### config.mk
export PLATFORM = ihp-sg13g2
export DESIGN_NAME = ahb_sram_arbiter
export DESIGN_NICKNAME = d
export VERILOG_FILES = /design/src/rtl/ahb_pkg.sv /design/src/rtl/ahb_burst_tracker.sv /design/src/rtl/ahb_sram_arbiter.sv
export SDC_FILE = /design/constraint.sdc
export NUM_CORES = 1
export LEC_CHECK = 0
export BUFFER_PORTS_ARGS = -buffer_cell sg13g2_buf_2
export CAP_MARGIN = 20
export CORE_MARGIN = 22
export CORE_UTILIZATION = 30
export DETAILED_ROUTE_END_ITERATION = 16
export PLACE_DENSITY = 0.8
export SYNTH_ARGS = -nofsm -noshare
export SYNTH_HDL_FRONTEND = slang
export SYNTH_SLANG_ARGS = --single-unit
export TNS_END_PERCENT = 20
### constraint.sdc
create_clock -name HCLK -period 1.15 [get_ports HCLK]
set_input_delay 0.0575 -clock HCLK [delete_from_list [all_inputs] [get_ports HCLK]]
set_output_delay 0.0575 -clock HCLK [all_outputs]
set_load 0.05 [all_outputs]
### src/rtl/ahb_pkg.sv
// Shared AHB encodings and helpers for the SRAM subsystem (arbiter and slave).
package ahb_pkg;

    // HTRANS encodings
    localparam logic [1:0] HTRANS_IDLE   = 2'b00;
    localparam logic [1:0] HTRANS_BUSY   = 2'b01;
    localparam logic [1:0] HTRANS_NONSEQ = 2'b10;
    localparam logic [1:0] HTRANS_SEQ    = 2'b11;

    // HBURST encodings
    localparam logic [2:0] HBURST_SINGLE = 3'b000;
    localparam logic [2:0] HBURST_INCR   = 3'b001;
    localparam logic [2:0] HBURST_WRAP4  = 3'b010;
    localparam logic [2:0] HBURST_INCR4  = 3'b011;
    localparam logic [2:0] HBURST_WRAP8  = 3'b100;
    localparam logic [2:0] HBURST_INCR8  = 3'b101;
    localparam logic [2:0] HBURST_WRAP16 = 3'b110;
    localparam logic [2:0] HBURST_INCR16 = 3'b111;

    // Address/control phase of one master, muxed as a unit
    typedef struct packed {
        logic [31:0] haddr;
        logic [1:0]  htrans;
        logic        hwrite;
        logic [2:0]  hburst;
        logic [2:0]  hsize;
    } ahb_ctrl_t;

    // Beats in a burst; 0 means unbounded (INCR)
    function automatic logic [4:0] burst_len(input logic [2:0] hburst);
        logic [4:0] len;
        unique case (hburst)
            HBURST_SINGLE:               len = 5'd1;
            HBURST_INCR:                 len = 5'd0;
            HBURST_WRAP4,  HBURST_INCR4:  len = 5'd4;
            HBURST_WRAP8,  HBURST_INCR8:  len = 5'd8;
            default:                     len = 5'd16;
        endcase
        return len;
    endfunction

endpackage

### src/rtl/ahb_burst_tracker.sv
// Tracks the burst in progress on the slave address phase: remaining beats of
// fixed-length bursts and accepted beats of unbounded INCR bursts.
module ahb_burst_tracker
    import ahb_pkg::*;
#(
    parameter int INCR_LIMIT = 16
) (
    input  logic       HCLK,
    input  logic       HRESETn,
    input  logic       i_hready,
    input  logic [1:0] i_htrans,
    input  logic [2:0] i_hburst,
    output logic       o_last_beat,
    output logic       o_incr_limit_hit
);

    localparam int CNT_W = $clog2(INCR_LIMIT + 1);
    localparam logic [CNT_W-1:0] LIMIT = CNT_W'(INCR_LIMIT);

    logic [3:0]       r_beats_left;
    logic [CNT_W-1:0] r_incr_cnt;

    logic [4:0]       w_len;
    logic             w_nonseq;
    logic             w_seq;
    logic             w_idle;
    logic             w_is_incr;
    logic [3:0]       w_load_beats;
    logic [CNT_W-1:0] w_cnt_inc;

    assign w_len     = burst_len(i_hburst);
    assign w_nonseq  = i_hready && (i_htrans == HTRANS_NONSEQ);
    assign w_seq     = i_hready && (i_htrans == HTRANS_SEQ);
    assign w_idle    = i_hready && (i_htrans == HTRANS_IDLE);
    assign w_is_incr = (i_hburst == HBURST_INCR);

    // Beats still to come after a NONSEQ; SINGLE and INCR both load zero
    assign w_load_beats = (w_len == 5'd0) ? 4'd0 : 4'(w_len - 5'd1);

    // Saturating beat count of an INCR burst
    assign w_cnt_inc = (r_incr_cnt >= LIMIT) ? LIMIT : r_incr_cnt + CNT_W'(1);

    // The beat accepted this edge completes a SINGLE or fixed-length burst
    assign o_last_beat = (w_nonseq && (w_len == 5'd1)) ||
                         (w_seq && !w_is_incr && (r_beats_left <= 4'd1));

    // The beat accepted this edge brings an INCR burst up to the cap
    assign o_incr_limit_hit = w_seq && w_is_incr && (w_cnt_inc == LIMIT);

    // Burst counters advance only on accepted beats; IDLE abandons the burst
    always_ff @(posedge HCLK or negedge HRESETn) begin
        // NOTE: state is written with non-blocking assignments so every flop
        // samples pre-edge values regardless of statement order.
        if (!HRESETn) begin
            r_beats_left <= 4'd0;
            r_incr_cnt   <= '0;
        end else if (w_nonseq) begin
            r_beats_left <= w_load_beats;
            r_incr_cnt   <= w_is_incr ? CNT_W'(1) : '0;
        end else if (w_seq) begin
            if (r_beats_left != 4'd0) begin
                r_beats_left <= r_beats_left - 4'd1;
            end
            if (w_is_incr) begin
                r_incr_cnt <= w_cnt_inc;
            end
        end else if (w_idle) begin
            r_beats_left <= 4'd0;
            r_incr_cnt   <= '0;
        end
    end

endmodule

### src/rtl/ahb_sram_arbiter.sv
// Two-master AHB arbiter and bus mux in front of the single-port SRAM slave.
// Round-robin grant, held across fixed bursts and locked sequences, with a cap
// on unlocked INCR bursts. Address phase follows addr_owner, HWDATA follows
// data_owner, both advancing only when the slave is ready.
module ahb_sram_arbiter
    import ahb_pkg::*;
#(
    parameter int PARK_MASTER = 0,
    parameter int INCR_LIMIT  = 16
) (
    input  logic        HCLK,
    input  logic        HRESETn,
    // master 0
    input  logic        m0_hbusreq,
    input  logic        m0_hlock,
    input  logic [31:0] m0_haddr,
    input  logic [1:0]  m0_htrans,
    input  logic        m0_hwrite,
    input  logic [2:0]  m0_hburst,
    input  logic [2:0]  m0_hsize,
    input  logic [31:0] m0_hwdata,
    output logic        m0_hgrant,
    output logic        m0_hready,
    output logic [31:0] m0_hrdata,
    output logic        m0_hresp,
    // master 1
    input  logic        m1_hbusreq,
    input  logic        m1_hlock,
    input  logic [31:0] m1_haddr,
    input  logic [1:0]  m1_htrans,
    input  logic        m1_hwrite,
    input  logic [2:0]  m1_hburst,
    input  logic [2:0]  m1_hsize,
    input  logic [31:0] m1_hwdata,
    output logic        m1_hgrant,
    output logic        m1_hready,
    output logic [31:0] m1_hrdata,
    output logic        m1_hresp,
    // slave
    output logic [31:0] s_haddr,
    output logic [1:0]  s_htrans,
    output logic        s_hwrite,
    output logic [2:0]  s_hburst,
    output logic [2:0]  s_hsize,
    output logic [31:0] s_hwdata,
    output logic        s_hmastlock,
    input  logic        s_hready,
    input  logic        s_hresp,
    input  logic [31:0] s_hrdata
);

    localparam logic PARK = (PARK_MASTER != 0);

    logic r_grant;
    logic r_addr_owner;
    logic r_data_owner;
    logic r_mastlock;

    ahb_ctrl_t w_m0_ctrl;
    ahb_ctrl_t w_m1_ctrl;
    ahb_ctrl_t w_addr_ctrl;
    logic [1:0] w_req;
    logic [1:0] w_lock;
    logic       w_owner_lock;
    logic       w_grant_lock;
    logic       w_owner_idle;
    logic       w_settled;
    logic       w_last_beat;
    logic       w_incr_limit_hit;
    logic       w_handover;
    logic       w_next_grant;

    assign w_m0_ctrl = '{haddr: m0_haddr, htrans: m0_htrans, hwrite: m0_hwrite,
                         hburst: m0_hburst, hsize: m0_hsize};
    assign w_m1_ctrl = '{haddr: m1_haddr, htrans: m1_htrans, hwrite: m1_hwrite,
                         hburst: m1_hburst, hsize: m1_hsize};

    assign w_req  = {m1_hbusreq, m0_hbusreq};
    assign w_lock = {m1_hlock, m0_hlock};

    // Address phase to the slave: only the address owner is ever forwarded
    assign w_addr_ctrl = r_addr_owner ? w_m1_ctrl : w_m0_ctrl;
    assign s_haddr     = w_addr_ctrl.haddr;
    assign s_htrans    = w_addr_ctrl.htrans;
    assign s_hwrite    = w_addr_ctrl.hwrite;
    assign s_hburst    = w_addr_ctrl.hburst;
    assign s_hsize     = w_addr_ctrl.hsize;
    assign s_hmastlock = r_mastlock;

    // Data phase lags the address phase by one accepted transfer
    assign s_hwdata = r_data_owner ? m1_hwdata : m0_hwdata;

    // Slave response is broadcast; each master qualifies it with its own state
    assign m0_hready = s_hready;
    assign m1_hready = s_hready;
    assign m0_hrdata = s_hrdata;
    assign m1_hrdata = s_hrdata;
    assign m0_hresp  = s_hresp;
    assign m1_hresp  = s_hresp;

    assign m0_hgrant = (r_grant == 1'b0);
    assign m1_hgrant = (r_grant == 1'b1);

    ahb_burst_tracker #(
        .INCR_LIMIT (INCR_LIMIT)
    ) u_burst_tracker (
        .HCLK             (HCLK),
        .HRESETn          (HRESETn),
        .i_hready         (s_hready),
        .i_htrans         (w_addr_ctrl.htrans),
        .i_hburst         (w_addr_ctrl.hburst),
        .o_last_beat      (w_last_beat),
        .o_incr_limit_hit (w_incr_limit_hit)
    );

    assign w_owner_lock = w_lock[r_addr_owner];
    assign w_grant_lock = w_lock[r_grant];
    assign w_owner_idle = (w_addr_ctrl.htrans == HTRANS_IDLE);

    // While the new grantee has not yet taken the address phase, the bubble
    // cycle's IDLE belongs to the old owner and must not trigger a handover.
    assign w_settled = (r_grant == r_addr_owner);

    assign w_handover = s_hready && w_settled && !w_owner_lock &&
                        (w_owner_idle || w_last_beat || w_incr_limit_hit);

    // Round-robin choice of the next grant on a handover edge
    always_comb begin
        // NOTE: the default assignment first keeps this purely combinational;
        // a path that skipped it would infer a latch.
        w_next_grant = r_grant;
        if (w_handover) begin
            if (w_req[~r_grant]) begin
                w_next_grant = ~r_grant;
            end else if (!w_req[r_grant]) begin
                w_next_grant = PARK;
            end
        end
    end

    // Grant and pipeline ownership advance together, frozen by wait states
    always_ff @(posedge HCLK or negedge HRESETn) begin
        if (!HRESETn) begin
            r_grant      <= PARK;
            r_addr_owner <= PARK;
            r_data_owner <= PARK;
            r_mastlock   <= 1'b0;
        end else if (s_hready) begin
            r_grant      <= w_next_grant;
            r_addr_owner <= r_grant;
            r_data_owner <= r_addr_owner;
            r_mastlock   <= w_grant_lock;
        end
    end

endmodule
==> results of run 1 <==
-- routing by layer --
| layer | GRT usage, % | vias to the layer above | routed length (µm) |
|---|---|---|---|
| Metal5 | 0 | - | 2 |
| Metal2 | 23.6 | 1185 | 8490 |
| Metal4 | 0.876 | 2 | 581 |
| Metal3 | 12.9 | 112 | 6730 |
| Metal1 | - | 1205 | - |
-- worst register-to-register path, delay by kind of cell (launching register included) --
kind,cells,stage delay (ps)
DFF,1,230
and+or+nand+nor,2,230
AOI/OAI and AO/OA,2,160
buffers and inverters,3,260
muxes,1,90
-- stage by stage --
stage | std cells | TNS, ps | instance area, µm² | util (%) | hold WS [ps]
after detailed placement | 435 | 0 | 5180 | 45.9 | 115
after global routing | 442 | -36.5 | 5470 | 48.5 | 109
final | 442 | 0 | 5470 | 48.5 | 106
after CTS | 439 | 0 | 5390 | 47.8 | 112
after floorplan | 256 | -51.1 | 3440 | - | 155
after global placement | 435 | 0 | 5180 | 45.9 | 115
-- power breakdown --
part           internal (mW)  switching [mW]  total (mW)
clock network         0.0989          0.0974       0.197
logic                   1.84            2.45        4.29
registers              0.791          0.0977       0.889
-- final timing paths --
check / slack [ps] / endpoint / start / depth (start not counted)
worst min register to register: 300 / s_hmastlock$_DFFE_PN0P_ / s_hmastlock$_DFFE_PN0P_ / 2
min in group HCLK: 120 / m0_hrdata[20] / s_hrdata[20] / 0
worst min-delay path: 110 / r_addr_owner$_DFFE_PN0P_ / HRESETn / 1
worst max-delay path: 30 / s_haddr[14] / r_addr_owner$_DFFE_PN0P_ / 5
max in group asynchronous: 750 / m1_hgrant$_DFFE_PN0P_ / HRESETn / 2
worst max register to register: 50 / u_burst_tracker.r_incr_cnt[1]$_DFFE_PN0P_ / r_addr_owner$_DFFE_PN0P_ / 8
-- sequential cells by signal, indices dropped and copies added, names as in the netlist --
signal,flops
s_hmastlock,1
r_data_owner,1
m1_hgrant,1
u_burst_tracker.r_incr_cnt,5
u_burst_tracker.r_beats_left,4
r_addr_owner,1
-- cells in the final DEF (no fill, tap or decap) --
| master | instances |
|---|---|
| a21o_1 | 2 |
| a21oi_1 | 8 |
| a21oi_2 | 2 |
| a221oi_1 | 1 |
| a22oi_1 | 4 |
| and2_1 | 7 |
| and3_1 | 4 |
| buf_1 | 18 |
| buf_2 | 210 |
| buf_4 | 31 |
| buf_8 | 5 |
| dfrbpq_1 | 11 |
| dfrbpq_2 | 2 |
| inv_1 | 7 |
| inv_2 | 1 |
| mux2_1 | 77 |
| mux2_2 | 1 |
| nand2_1 | 8 |
| nand2_2 | 1 |
| nand2b_1 | 5 |
| nand3_1 | 2 |
| nand3b_1 | 2 |
| nand4_1 | 4 |
| nor2_1 | 6 |
| nor2b_1 | 5 |
| nor3_1 | 4 |
| nor3_2 | 1 |
| o21ai_1 | 12 |
| or2_1 | 1 |
-- what timing repair did --
| action | in CTS | in global routing |
|---|---|---|
| gates resized for setup | 34 | 10 |
| setup buffers | 0 | 3 |
| endpoints found under the setup margin | 34 | 39 |
| pin swaps | 0 | 3 |
-- cells by family (layout without fill, tap and decap cells) --
| group | Yosys count | in the layout | synth area share [%] |
|---|---|---|---|
| compound gates | 29 | 29 | 8.39 |
| simple gates | 50 | 50 | 13.6 |
| mux | 78 | 78 | 41.2 |
| flops | 13 | 13 | 18.5 |
| buf+inv | 86 | 272 | 18.4 |
-- area by class of cell --
class	count	area, µm²	area share, %
Clock buffer	3	43.5	0.797
Multi-Input combinational cell	157	2180	39.8
Clock inverter	1	5.44	0.0996
Inverter	7	39.9	0.730
Timing Repair Buffer	261	2560	46.8
Sequential cell	13	640	11.7
==> results.toml, run 1 <==
[global_route]
grt_pass1_vias = 2533
grt_pass1_wl_mm = 21.2
grt_max_degree = 9
overflow = 0
track_usage_pct = 8.98
antenna_found_initial = 0

[timing]
drv_fanout = 0
finalHoldViolCount = 0
period_minus_slack_ps = 1120
rsz0062_at_grt = "true"
slew_viol_final = 0
skew_ps = 4.78
worst_slack_ps = 31.9
max-slew-margin-rel_pct = 89.6
setup_viol = 0
clock.fmax_mhz = 894
worst_pin_slew_ps = 262
finalCritPeriodShare_pct = 97.2

[clock_tree]
path_clk_slew_ps = 50
hold_buffers = 0
clockBufferDepth = 2
htree_levels = 1
clock_sinks = 13
cts_tree = "built"
cts_buffers = 3
root_buffer = "buf_4"
clkLatencyLatePin_ps = 170

[worst_setup_path]
end_kind = "output pin"
crit_type = "reg2out"
startpoint_type = "flop"
critical_path_buf_inv_count = 4
crit_path_cell_trace = "buf_4 > buf_8 > buf_4 > mux2_1 > buf_4"
worstPathArrival_ps = 1060
cp.required_ps = 1090
slowest_delay_ps = 230
crit_slowest_cell = "dfrbpq_2"
path_max_fanout = 8
cpMostUsedCell = "buf_4"
path_delay_family = "buffers and inverters"

[route]
ant_nets = 0
first_iter_violations = 206
wl_per_cell_um = 35.7
routed_via_density = 5.67
detail_route.wirelength_mm = 15.8
vias = 2504
drtPass1Iterations = 4
drc = 0

[job]
cap_violations = 0

[layout]
drive_above_1_share_pct = 57.5
n_antenna_cell = 0
final_nets = 629
fillerInstances = 669
synthToLayoutAreaGrowth_pct = 59.0

[synth]
synthTopCellsByArea = "mux2_1 41%, dfrbpq_1 19%, buf_1 16%"
synth.top_cell.area_share_pct = 41.2
ys_warn_count = 1
synth_cell_types = 25
syn_area_um2 = 3440
synth.net_count = 442
ys_seq_elements = 13
synthCells = 256
yosys-top-cells-count = "78 x mux2_1, 76 x buf_1, 13 x dfrbpq_1, 12 x o21ai_1, 9 x a21oi_1"
postSynthAreaPerCell_um2 = 13.4
synth_most_common_cell = "mux2_1"
yosysSeqAreaShare_pct = 18.5
synth_area_leader_cell = "mux2_1"
synthFlopType = "dfrbpq_1"

[floorplanning]
nWellTaps = 0
ios = 330
die_h_um = 151
fp.dieArea_um2 = 22800
start_util_pct = 30.5
die_w_um = 151
core_area_um2 = 11300
rows = 28

[placement]
gp_congestion = 0.672
dp_hpwl_mm = 13.6
pre_cts_ws_ps = 16.7
io_buffers = 230

[power_and_ir_drop]
finalPower_mw = 5.38
leakage_nw = 409
vdd_drop_max_mv = 6.15
power_density_nw_per_um2 = 984

[hold_path]
hold_path.class = "in2async"

[run_status]
status = "completed"
Power figures use the tool's default switching activity.
==> run 2, diff against run 1 <==
--- a/config.mk
+++ b/config.mk
@@ -7,10 +7,12 @@
 export LEC_CHECK = 0
 export BUFFER_PORTS_ARGS = -buffer_cell sg13g2_buf_2
 export CAP_MARGIN = 20
+export CELL_PAD_IN_SITES_DETAIL_PLACEMENT = 2
+export CELL_PAD_IN_SITES_GLOBAL_PLACEMENT = 2
 export CORE_MARGIN = 22
-export CORE_UTILIZATION = 30
+export CORE_UTILIZATION = 13
 export DETAILED_ROUTE_END_ITERATION = 16
-export PLACE_DENSITY = 0.8
+export PLACE_DENSITY_LB_ADDON = 0.1
 export SYNTH_ARGS = -nofsm -noshare
 export SYNTH_HDL_FRONTEND = slang
 export SYNTH_SLANG_ARGS = --single-unit
==> run 2 against run 1 <==
Register-to-register slack is essentially flat. Die area grew 87%. Via count shrank 6.7%. Hold slack gained 9.0 ps. Worst setup slack gained 17 ps. Core utilization shrank 27 points. Sequential power shrank 2%. Count of clock-buffer cells in the layout is the same.
==> results.toml, run 2 (synthesis gave the netlist of run 1 again) <==
[run_status]
status = "completed"

[power_and_ir_drop]
vdd_drop_max_mv = 5.16
clkPwrFrac_pct = 6.0
power.switching_mw = 2.67
swShare_pct = 49.3
power_density_nw_per_um2 = 997
power.internal_mw = 2.74
combPwrFrac_pct = 77.9
leakage_nw = 1280
seq_power_share_pct = 16.1

[worst_setup_path]
path_max_fanout = 7
critical_path_buf_inv_count = 2
crit_path_cell_trace = "buf_8 > mux2_2 > and2_1 > a22oi_1 > buf_1 > nor3_1 > nand2b_1"
worstRegToRegCells = 7
startpoint = "r_addr_owner$_DFFE_PN0P_"
startpoint_type = "flop"
path_delay_family = "flip-flops"
crit_slowest_cell = "dfrbpq_2"
crit_type = "reg2reg"
end_kind = "flop"
endpoint = "u_burst_tracker.r_beats_left[1]$_DFFE_PN0P_"
cp.required_ps = 1170
rrSetupSlack_ps = 50
cp_num_cells = 7
worstPathArrival_ps = 1120
slowest_delay_ps = 240
r2r_end = "u_burst_tracker.r_beats_left[1]$_DFFE_PN0P_"
regToRegStartpoint = "r_addr_owner$_DFFE_PN0P_"

[floorplanning]
ios = 330
rows = 42
start_util_pct = 13.3
die_w_um = 207
core_area_um2 = 25800
fp.dieArea_um2 = 42700
nWellTaps = 0
die_h_um = 207

[route]
dr_wl_metal4_um = 292
dr_wl_metal3_mm = 9.64
detail_route.wirelength_mm = 18.4
wl_per_cell_um = 41.3
drc = 0
vias = 2336
first_iter_violations = 51
drtPass1Iterations = 2
ant_nets = 0
wl_metal2_mm = 8.51
routed_via_density = 5.23

[timing]
slew_viol_final = 0
setup_viol = 0
skew_ps = 1.83
finalHoldViolCount = 0
hold_slack_ps = 115
drv_fanout = 0
clock.fmax_mhz = 908
worst_pin_slew_ps = 167
period_minus_slack_ps = 1100
rsz0062_at_grt = "true"
finalCritPeriodShare_pct = 95.8
max-slew-margin-rel_pct = 93.3

[clock_tree]
clkLatencyLatePin_ps = 130
clock_sinks = 13
path_clk_slew_ps = 30
htree_levels = 1
clockBufferDepth = 2
root_buffer = "buf_8"
cts_buffers = 3
cts_tree = "built"

[layout]
synthToLayoutAreaGrowth_pct = 57.8
mostFrequentLayoutCell = "buf_2"
n_antenna_cell = 0
area.sequential_um2 = 639
reg_top3 = "u_burst_tracker.r_incr_cnt x5, u_burst_tracker.r_beats_left x4"
drive_above_1_share_pct = 57.3
final_cell_mix = "231 x buf_2, 77 x mux2_1, 20 x buf_1"
top_register = "u_burst_tracker.r_incr_cnt"
largest_reg_flops = 5
fillerInstances = 1978
final_nets = 634
fin_util_pct = 21.1
multi_input_area_um2 = 2180

[global_route]
overflow = 0
antenna_found_initial = 0
track_usage_pct = 5.50
grt_pass1_vias = 2797
grt_pass1_wl_mm = 24.9
grt_max_degree = 9

[placement]
io_buffers = 230
gp_congestion = 0.649
dp_hpwl_mm = 17.0

[job]
cap_violations = 0

[hold_path]
hold_path.class = "in2out"
run 2: how the worst min path moves through the flow:
stage	startpoint	endpoint	slack (ps)	cells after the start
2_1_floorplan	HRESETn	m1_hgrant$_DFFE_PN0P_	150	0
3_3_place_gp	s_hrdata[20]	m0_hrdata[20]	120	0
3_5_place_dp	s_hrdata[20]	m0_hrdata[20]	120	0
4_1_cts	s_hrdata[20]	m0_hrdata[20]	120	0
5_1_grt	s_hrdata[21]	m1_hrdata[21]	120	0
6_report	s_hrdata[20]	m0_hrdata[20]	120	0
run 2: per-layer routing:
metal / track usage (%) / part of all wire (%)
Metal4: 0.491 / 1.6
Metal5: 0 / 0
Metal2: 11.9 / 46
Metal3: 9.85 / 52
run 2: worst register-to-register path: cells and delay by family (launching register included):
family | cells | stage delay [ps]
mux | 1 | 190
flops | 1 | 240
buf+inv | 2 | 230
simple gates | 3 | 230
compound gates | 1 | 100
run 2: cell type report:
class,count,area share [%]
timing repair buffer,266,46.0
clock inverter,1,0.100
multi-input combinational,157,40.1
sequential,13,11.8
inverter,7,0.736
clock buffer,3,1.30
run 2: through the flow:
step / area (µm²) / power, mW / setup WS (ps) / TNS (ps) / cells
6_report: 5430 / 5.41 / 48.8 / 0 / 447
4_1_cts: 5360 / 5.44 / 6.27 / 0 / 445
3_5_place_dp: 5230 / 5.02 / -20.4 / -164 / 441
5_1_grt: 5430 / 5.71 / -30.8 / -69.1 / 447
3_3_place_gp: 5230 / 5.03 / 26.1 / 0 / 441
2_1_floorplan: 3440 / 3.91 / -28.4 / -51.1 / 256
run 2: power by group through the flow:
stage | clock (mW) | combinational [mW] | sequential (mW)
after floorplan | 0 | 3.03 | 0.883
after global placement | 0 | 4.15 | 0.872
after detailed placement | 0 | 4.15 | 0.870
after CTS | 0.336 | 4.23 | 0.873
after global routing | 0.351 | 4.48 | 0.883
final | 0.324 | 4.22 | 0.870
run 2: what timing repair did:
action                                  in CTS  in global routing
pin swaps                                    0                  9
setup buffers                                0                  2
endpoints found under the setup margin      36                 27
endpoints found under the hold margin        0                  0
hold buffers                                 0                  0
resized for setup                            8                 13
